`src/rtl/pix_interp_pkg.sv`:
```
// Shared sizing helpers for the sub-pixel interpolator pipeline.
package pix_interp_pkg;

  function automatic int taps_f(input int sel_w);
    return (1 << sel_w) + 1;
  endfunction

  function automatic int wgt_one_f(input int sub_w);
    return 1 << sub_w;
  endfunction

  function automatic int half_f(input int sub_w);
    return 1 << (sub_w - 1);
  endfunction

  // Products and their sum share this width; a*(ONE-f)+b*f+HALF never overflows it.
  function automatic int sum_w_f(input int data_w, input int sub_w);
    return data_w + sub_w + 1;
  endfunction

endpackage

```
`src/rtl/interp_lane.sv`:
```
// One channel: tap-pair select, weighted multiply, then round/shift/clamp.
// All three stages advance together on en.
module interp_lane
  import pix_interp_pkg::*;
#(
  parameter int DATA_W = 8,
  parameter int SEL_W  = 1,
  parameter int SUB_W  = 5,
  parameter int ROUND  = 1
) (
  input  logic                                 clk,
  input  logic                                 rst,
  input  logic                                 en,
  input  logic [taps_f(SEL_W)*DATA_W-1:0]      i_taps,
  input  logic [SEL_W+SUB_W-1:0]               i_pos,
  output logic [DATA_W-1:0]                    o_data
);
  localparam int TAPS    = taps_f(SEL_W);
  localparam int SUM_W   = sum_w_f(DATA_W, SUB_W);
  localparam int WGT_ONE = wgt_one_f(SUB_W);
  localparam int RND     = (ROUND != 0) ? half_f(SUB_W) : 0;
  localparam int IDX_W   = SEL_W + 1;

  logic [DATA_W-1:0] w_tap [TAPS];
  logic [IDX_W-1:0]  w_idx;
  logic [SUB_W:0]    w_wa;
  logic [SUM_W-1:0]  w_sum;
  logic [SUM_W-1:0]  w_shr;
  logic [DATA_W-1:0] w_res;

  logic [DATA_W-1:0] r_a, r_b;
  logic [SUB_W-1:0]  r_frac;
  logic [SUM_W-1:0]  r_pa, r_pb;
  logic [DATA_W-1:0] r_res;

  always_comb begin
    for (int t = 0; t < TAPS; t++) begin
      w_tap[t] = i_taps[t*DATA_W +: DATA_W];
    end
  end

  generate
    if (SEL_W > 0) begin : g_idx
      assign w_idx = {1'b0, i_pos[SUB_W +: SEL_W]};
    end else begin : g_noidx
      assign w_idx = '0;
    end
  endgenerate

  assign w_wa  = (SUB_W+1)'(WGT_ONE) - {1'b0, r_frac};
  assign w_sum = r_pa + r_pb + SUM_W'(RND);
  assign w_shr = w_sum >> SUB_W;

  // Saturate if anything survives above the data width.
  always_comb begin
    if (|w_shr[SUM_W-1:DATA_W]) begin
      w_res = '1;
    end else begin
      w_res = w_shr[DATA_W-1:0];
    end
  end

  always_ff @(posedge clk) begin
    if (en) begin
      r_a    <= w_tap[w_idx];
      r_b    <= w_tap[w_idx + 1'b1];
      r_frac <= i_pos[SUB_W-1:0];
      r_pa   <= SUM_W'(r_a) * SUM_W'(w_wa);
      r_pb   <= SUM_W'(r_b) * SUM_W'(r_frac);
    end
  end

  always_ff @(posedge clk) begin
    if (rst) begin
      r_res <= '0;
    end else if (en) begin
      r_res <= w_res;
    end
  end

  assign o_data = r_res;

endmodule

```
`src/rtl/pix_interp_pipe.sv`:
```
// Three-stage multi-channel sub-pixel interpolator with valid/ready back-pressure.
// Owns the valid/last pipes, the global advance and the delivered-beat counter.
module pix_interp_pipe
  import pix_interp_pkg::*;
#(
  parameter int DATA_W = 8,
  parameter int SEL_W  = 1,
  parameter int SUB_W  = 5,
  parameter int CH     = 1,
  parameter int ROUND  = 1
) (
  input  logic                                 clk,
  input  logic                                 rst,
  input  logic                                 in_valid,
  output logic                                 in_ready,
  input  logic [CH*taps_f(SEL_W)*DATA_W-1:0]   in_data,
  input  logic [SEL_W+SUB_W-1:0]               in_pos,
  input  logic                                 in_last,
  output logic                                 out_valid,
  input  logic                                 out_ready,
  output logic [CH*DATA_W-1:0]                 out_data,
  output logic                                 out_last,
  output logic [15:0]                          out_count
);
  localparam int TAPS = taps_f(SEL_W);

  logic w_adv;
  logic w_xfer;
  logic r_v1, r_v2, r_v3;
  logic r_l1, r_l2, r_l3;
  logic [15:0] r_count;

  // Whole pipe moves as one; bubbles are kept rather than squeezed out.
  assign w_adv    = !r_v3 || out_ready;
  assign w_xfer   = r_v3 && out_ready;
  assign in_ready = w_adv;

  generate
    for (genvar c = 0; c < CH; c++) begin : g_lane
      interp_lane #(
        .DATA_W (DATA_W),
        .SEL_W  (SEL_W),
        .SUB_W  (SUB_W),
        .ROUND  (ROUND)
      ) u_lane (
        .clk    (clk),
        .rst    (rst),
        .en     (w_adv),
        .i_taps (in_data[c*TAPS*DATA_W +: TAPS*DATA_W]),
        .i_pos  (in_pos),
        .o_data (out_data[c*DATA_W +: DATA_W])
      );
    end
  endgenerate

  always_ff @(posedge clk) begin
    if (rst) begin
      r_v1    <= 1'b0;
      r_v2    <= 1'b0;
      r_v3    <= 1'b0;
      r_l1    <= 1'b0;
      r_l2    <= 1'b0;
      r_l3    <= 1'b0;
      r_count <= 16'd0;
    end else begin
      if (w_adv) begin
        r_v1 <= in_valid;
        r_v2 <= r_v1;
        r_v3 <= r_v2;
        r_l1 <= in_last;
        r_l2 <= r_l1;
        r_l3 <= r_l2;
      end
      if (w_xfer) begin
        r_count <= r_count + 16'd1;
      end
    end
  end

  assign out_valid = r_v3;
  assign out_last  = r_l3;
  assign out_count = r_count;

endmodule

```
`config.mk`:
```
export PLATFORM = asap7
export DESIGN_NAME = pix_interp_pipe
export DESIGN_NICKNAME = d
export VERILOG_FILES = /design/src/rtl/pix_interp_pkg.sv /design/src/rtl/interp_lane.sv /design/src/rtl/pix_interp_pipe.sv
export SDC_FILE = /design/constraint.sdc
export NUM_CORES = 1
export LEC_CHECK = 0
export BUFFER_PORTS_ARGS = -buffer_cell BUFx2_ASAP7_75t_R
export CAP_MARGIN = 10
export CORE_UTILIZATION = 30
export CORNER = TC
export DETAILED_ROUTE_END_ITERATION = 10
export GPL_ROUTABILITY_DRIVEN = 0
export PLACE_DENSITY_LB_ADDON = 0.15
export RECOVER_POWER = 50
export SLEW_MARGIN = 25
export SYNTH_ARGS = -nofsm -noshare
export SYNTH_HDL_FRONTEND = slang
export SYNTH_SLANG_ARGS = --single-unit
```
`constraint.sdc`:
```
# times in ps, capacitances in fF
create_clock -name clk -period 670 [get_ports clk]
set_input_delay 33.5 -clock clk [delete_from_list [all_inputs] [get_ports clk]]
set_output_delay 33.5 -clock clk [all_outputs]
set_load 1 [all_outputs]
```
# ---- Word level (Yosys, flattened, before mapping)
# Cells that the tools add are included.
# Widths: inputs -> output; s select.
dict set report word_totals {
  input_bits 35
  ff_bits 78
  wordCells 34
  out_inout_bits 27
}
dict set report classes {
  bitwise_logic 2
  n_mux 7
  reduce_logical 3
  mul 2
  n_addsub 5
  order_cmp 2
}
# op count
set ops {}
lappend ops {{$mux 8} 5}
lappend ops {{$bmux 8 s2} 2}
lappend ops {{$add 16x1->16 const B} 1}
lappend ops {{$add 14x13->14} 1}
lappend ops {{$add 14x5->14 const B} 1}
lappend ops {{$mul 8x6->14} 1}
lappend ops {{$mul 8x5->13} 1}
lappend ops {{$ge 3x3->1 const B} 2}
lappend ops {{$sub 6x5->6 const A} 1}
lappend ops {{$not 1->3} 1}
lappend ops {{$not 2->3} 1}
lappend ops {{$add 1x1->2 const B} 1}
lappend ops {{$logic_and 1x1->1} 1}
lappend ops {{$logic_not 1->1} 1}
lappend ops {{$logic_or 1x1->1} 1}

# ---- Depth between registers and ports, before layout
dict set report logic_depth {
  depth_word 5
  ltp_mapped 21
  mapped_depth_nobuf 19
}

# ---- Cells and area by module
# A second synthesis with hierarchy kept.
dict set report hier_totals {
  cells_unflattened 847
  area_unflattened_um2 102.687
}
# module seq_area_each_um2 area_each_um2 instances cells_per_inst
set by_module_without_submodules {}
lappend by_module_without_submodules {interp_lane 16.038 86.197 1 714}
lappend by_module_without_submodules {pix_interp_pipe 6.415 16.490 1 133}

# ---- Worst setup path before layout
# OpenSTA, ideal clock, no wires.
dict set report synth_timing {
  kind {register to register}
  startpoint {register g_lane[0].u_lane.r_frac[0]}
  endpoint {register g_lane[0].u_lane.r_pa[11]}
  path_slack_ps -23.0
  setup_time_ps 20.0
  t_required_ps 650.0
  path_buffers 2
  synth_period_minus_slack_ps 693.0
  t_arrival_ps 672.9
  stages_incl_launch_ff 18
  cell_sequence {DFFHQNx1 > BUFx2 > BUFx2 > XNOR2x2 > NOR2x1 > FAx1 > XOR2x2 > FAx1 > INVx1 > FAx1 > MAJx2 > MAJx2 > MAJx2 > MAJx2 > MAJx2 > MAJx2 > XNOR2x2 > AO21x1}
}
dict set report synth_between {
  elab_chain_len 2
}
# element line_no
set synth_lines {}
lappend synth_lines {{from (decl)} interp_lane.sv:32} ;# logic [SUB_W-1:0] r_frac;
lappend synth_lines {{from (signal assigned)} interp_lane.sv:67} ;# r_frac <= i_pos[SUB_W-1:0];
lappend synth_lines {{$sub 6x5->6} interp_lane.sv:50} ;# assign w_wa = (SUB_W+1)'(WGT_ONE) - {1'b0, r_frac};
lappend synth_lines {{$mul 8x6->14} interp_lane.sv:68} ;# r_pa <= SUM_W'(r_a) * SUM_W'(w_wa);
lappend synth_lines {{to (signal assigned)} interp_lane.sv:68}
lappend synth_lines {{to (decl)} interp_lane.sv:33} ;# logic [SUM_W-1:0] r_pa, r_pb;
# No other way between the ends.
# A chain may end at the register's enable or synchronous reset.

# ---- Final worst setup path
# Same ends and word-level chain as after synthesis.

==> results.yml <==
floorplanning:
  die_h_um: 19.94
  pin_count: 62
  die_w_um: 19.94
  start_util_pct: 30.33
  row_count: 66
  core_um2: 318.5
  dieArea_um2: 397.7
layout:
  final_common_cell: "INVx1"
  fin_util_pct: 34.21
  area_delta_synth_final_pct: 12.80
  most-common-layout-cells: "INVx1 (112), NOR2x1 (89), BUFx2 (82)"
  final_cells: 1019
  diodes: 0
  fin_nets: 952
  layout-drive-gt1-share_pct: 40.14
grt:
  grt_pass1_wl_um: 2945
  grt_pass1_vias: 6090
  grt_overflow_total: 0
  track_usage_pct: 5.774
  grt_max_degree: 68
min_path:
  whs_endpoint: "g_lane[0].u_lane.r_b[5]"
  hp-class: "primary input to flip-flop"
  holdPathStages: 4
  holdCritStartpoint: "in_data[21]"
critical_path:
  r2r-end: "g_lane[0].u_lane.r_pa[11]"
  cp_common_cell: "MAJx2"
  worstSetupPathType: "flip-flop to flip-flop"
  r2r_setup_slack_ps: 19
  worstPathMaxFanout: 6
  arrival_ps: 707
  rr_worst_depth: 17
  critPathCaptureType: "flip-flop"
  critPathLaunchType: "flip-flop"
  cp_slowest_cell: "FAx1"
  rr_startpoint: "g_lane[0].u_lane.r_frac[0]"
  worst-path-buf-inv: 3
  worstPathRequired_ps: 726
  slowest_delay_ps: 82
  path_cells: "BUFx3 -> XNOR2x2 -> NOR2x1 -> FAx1 -> XOR2x2 -> FAx1 -> BUFx3 -> INVx1 -> FAx1 -> MAJx2 -> MAJx2 -> MAJx2 -> MAJx2 -> MAJx2 -> MAJx2 -> XNOR2x2 -> AO21x1"
  critPathTopFamily: "adder cells"
timing:
  setup_viol_count_final: 0
  skew_ps: 5.957
  post-route-period-util_pct: 97.19
  period_needed_ps: 651.2
  rsz0062_at_grt: "yes"
  slew_violations: 0
  final.setup.worst_slack_ps: 18.83
  hold_viol_final: 0
  fmax_mhz: 1536
  relSlewSlack_pct: 33.69
  whs_ps: 3.216
  fin_setup_tns_ps: 0
  tightest_slew_ps: 212.2
detailed_routing:
  route.m3.wl_um: 884
  wl_per_cell_um: 1.780
  wl_m4_um: 90
  drt_iter0_drc: 147
  vias: 6495
  viasPerCell: 6.374
  first_pass_iters: 4
  final_antenna_net_count: 0
  wl_m2_um: 812
  drc: 0
  wl_um: 1814
yosys:
  syn_inst: 796
  yosysTopAreaCellShare_pct: 23.25
  synth_ff_type: "DFFHQNx1"
  synthTopCellsByArea: "DFFHQNx1 (23%), XNOR2x2 (9.1%), NOR2x1 (8.1%)"
  ys_warn_count: 1
  synth_xor_area_share_pct: 12.98
  synthesis.nets: 866
  synth_fa_ha_area_share_pct: 11.47
  synth_cell_types: 38
  synth-compound-area-share_pct: 19.37
  synth.cell_area_um2: 96.59
  synth_area_per_cell_um2: 0.1213
  synth_comb_area_leader: "simple AND/OR/NAND/NOR gates"
  ys_seq_elements: 77
  ys_seq_area_share_pct: 23.25
  yosys.area_share.simple_pct: 23.94
  synth.largest_area_cell: "DFFHQNx1"
  ys_async_sr_fraction_pct: 0
placed_design:
  hpwl_um: 1439
  place_inst: 978
  dp_slack_ps: 0.8424
  io_buffers: 61
cts:
  cts_buffers: 9
  cts_resized: 0
  cts_tree: "built"
  clkTransAtPathRegs_ps: 30
  clock-sinks: 77
  clock_latency_ps: 69
  cts_buffer_depth: 2
  cts_root_buf: "BUFx4"
  htree_num_levels: 3
pwr:
  p_leak_nw: 86.62
  ir_worst_vdd_mv: 2.414
  power_density_nw_per_um2: 8704
status:
  status: "completed"
run:
  maxCapViolations: 0
routing by layer:
layer	share of wire [%]	vias to the layer above	GRT usage, %
M7	0	-	0
M6	0	0	0
M3	49	162	11.50
M4	5.0	26	1.547
M5	1.5	0	1.177
M2	45	3612	13.77
M1	-	2695	-
state kept, by name, indices dropped and copies added, names as in the netlist, 5 cells and up:
register,count
g_lane.u_lane.o_data,8
g_lane.u_lane.r_a,8
g_lane.u_lane.r_b,8
g_lane.u_lane.r_frac,5
g_lane.u_lane.r_pa,13
g_lane.u_lane.r_pb,13
out_count,16
kinds of logic (layout without fill, tap and decap cells):
family | Yosys count | count (layout)
AND/OR/NAND/NOR | 258 | 258
buffers and inverters | 164 | 255
AO/OA/AOI/OAI | 154 | 154
XOR/XNOR | 78 | 78
flip-flops | 77 | 77
adder cells (fa/ha/maj) | 65 | 65
how the worst max path moves through the flow:
stage	depth (start not counted)	from	endpoint
2_1_floorplan	17	g_lane[0].u_lane.r_frac[2]	g_lane[0].u_lane.r_pa[11]
3_3_place_gp	18	g_lane[0].u_lane.r_frac[1]	g_lane[0].u_lane.r_pa[11]
3_5_place_dp	18	g_lane[0].u_lane.r_frac[1]	g_lane[0].u_lane.r_pa[11]
4_1_cts	18	g_lane[0].u_lane.r_frac[1]	g_lane[0].u_lane.r_pa[11]
5_1_grt	17	g_lane[0].u_lane.r_frac[0]	g_lane[0].u_lane.r_pa[11]
6_report	17	g_lane[0].u_lane.r_frac[0]	g_lane[0].u_lane.r_pa[11]
worst reg2reg max path: stages, from the launching register on:
cell and delay [ps]:
DFFHQNx1 72, BUFx3 28, XNOR2x2 37, NOR2x1 15, FAx1 63, XOR2x2 43
FAx1 82, BUFx3 30, INVx1 15, FAx1 25, MAJx2 35, MAJx2 31
MAJx2 29, MAJx2 31, MAJx2 30, MAJx2 28, XNOR2x2 28, AO21x1 18
synthesized netlist by cell type, drive strengths merged (9+ instances only):
master,count
AND2,22
AND3,19
AND4,9
AO21,28
AOI21,24
BUF,51
DFFHQN,77
FA,35
INV,113
MAJ,30
NAND2,49
NOR2,89
OA21,25
OA211,25
OAI21,14
OR2,22
OR3,36
XNOR2,57
XOR2,21
area by class of cell:
class,instances,area [um^2]
Fill cell,1578,209.6
Tap cell,132,3.849
Inverter,113,4.957
Timing Repair Buffer,126,9.944
Clock inverter,6,0.9477
Clock buffer,10,1.356
Sequential cell,77,22.45
Multi-Input combinational cell,555,65.45
what timing repair did:
item                                   in CTS  in global routing
hold buffers                               17                  4
setup buffers                               0                  4
setup endpoints to repair                   0                  5
endpoints found under the hold margin      23                  4
where the power goes:
part	internal [mW]	leakage [nW]	switching [mW]
Clock	0.0460	2.76	0.0605
Combinational	0.339	66.4	0.270
Sequential	0.194	17.5	0.0394
Total	0.578	86.6	0.370
through the flow:
stage / power, mW / area, um^2
after global routing: 0.9941 / 109.0
after CTS: 0.9538 / 108.3
after floorplan: 0.7837 / 96.69
final: 0.9483 / 109.0
after detailed placement: 0.8483 / 104.8
after global placement: 0.8464 / 104.8
No activity file was read; power rests on OpenSTA's default activity.
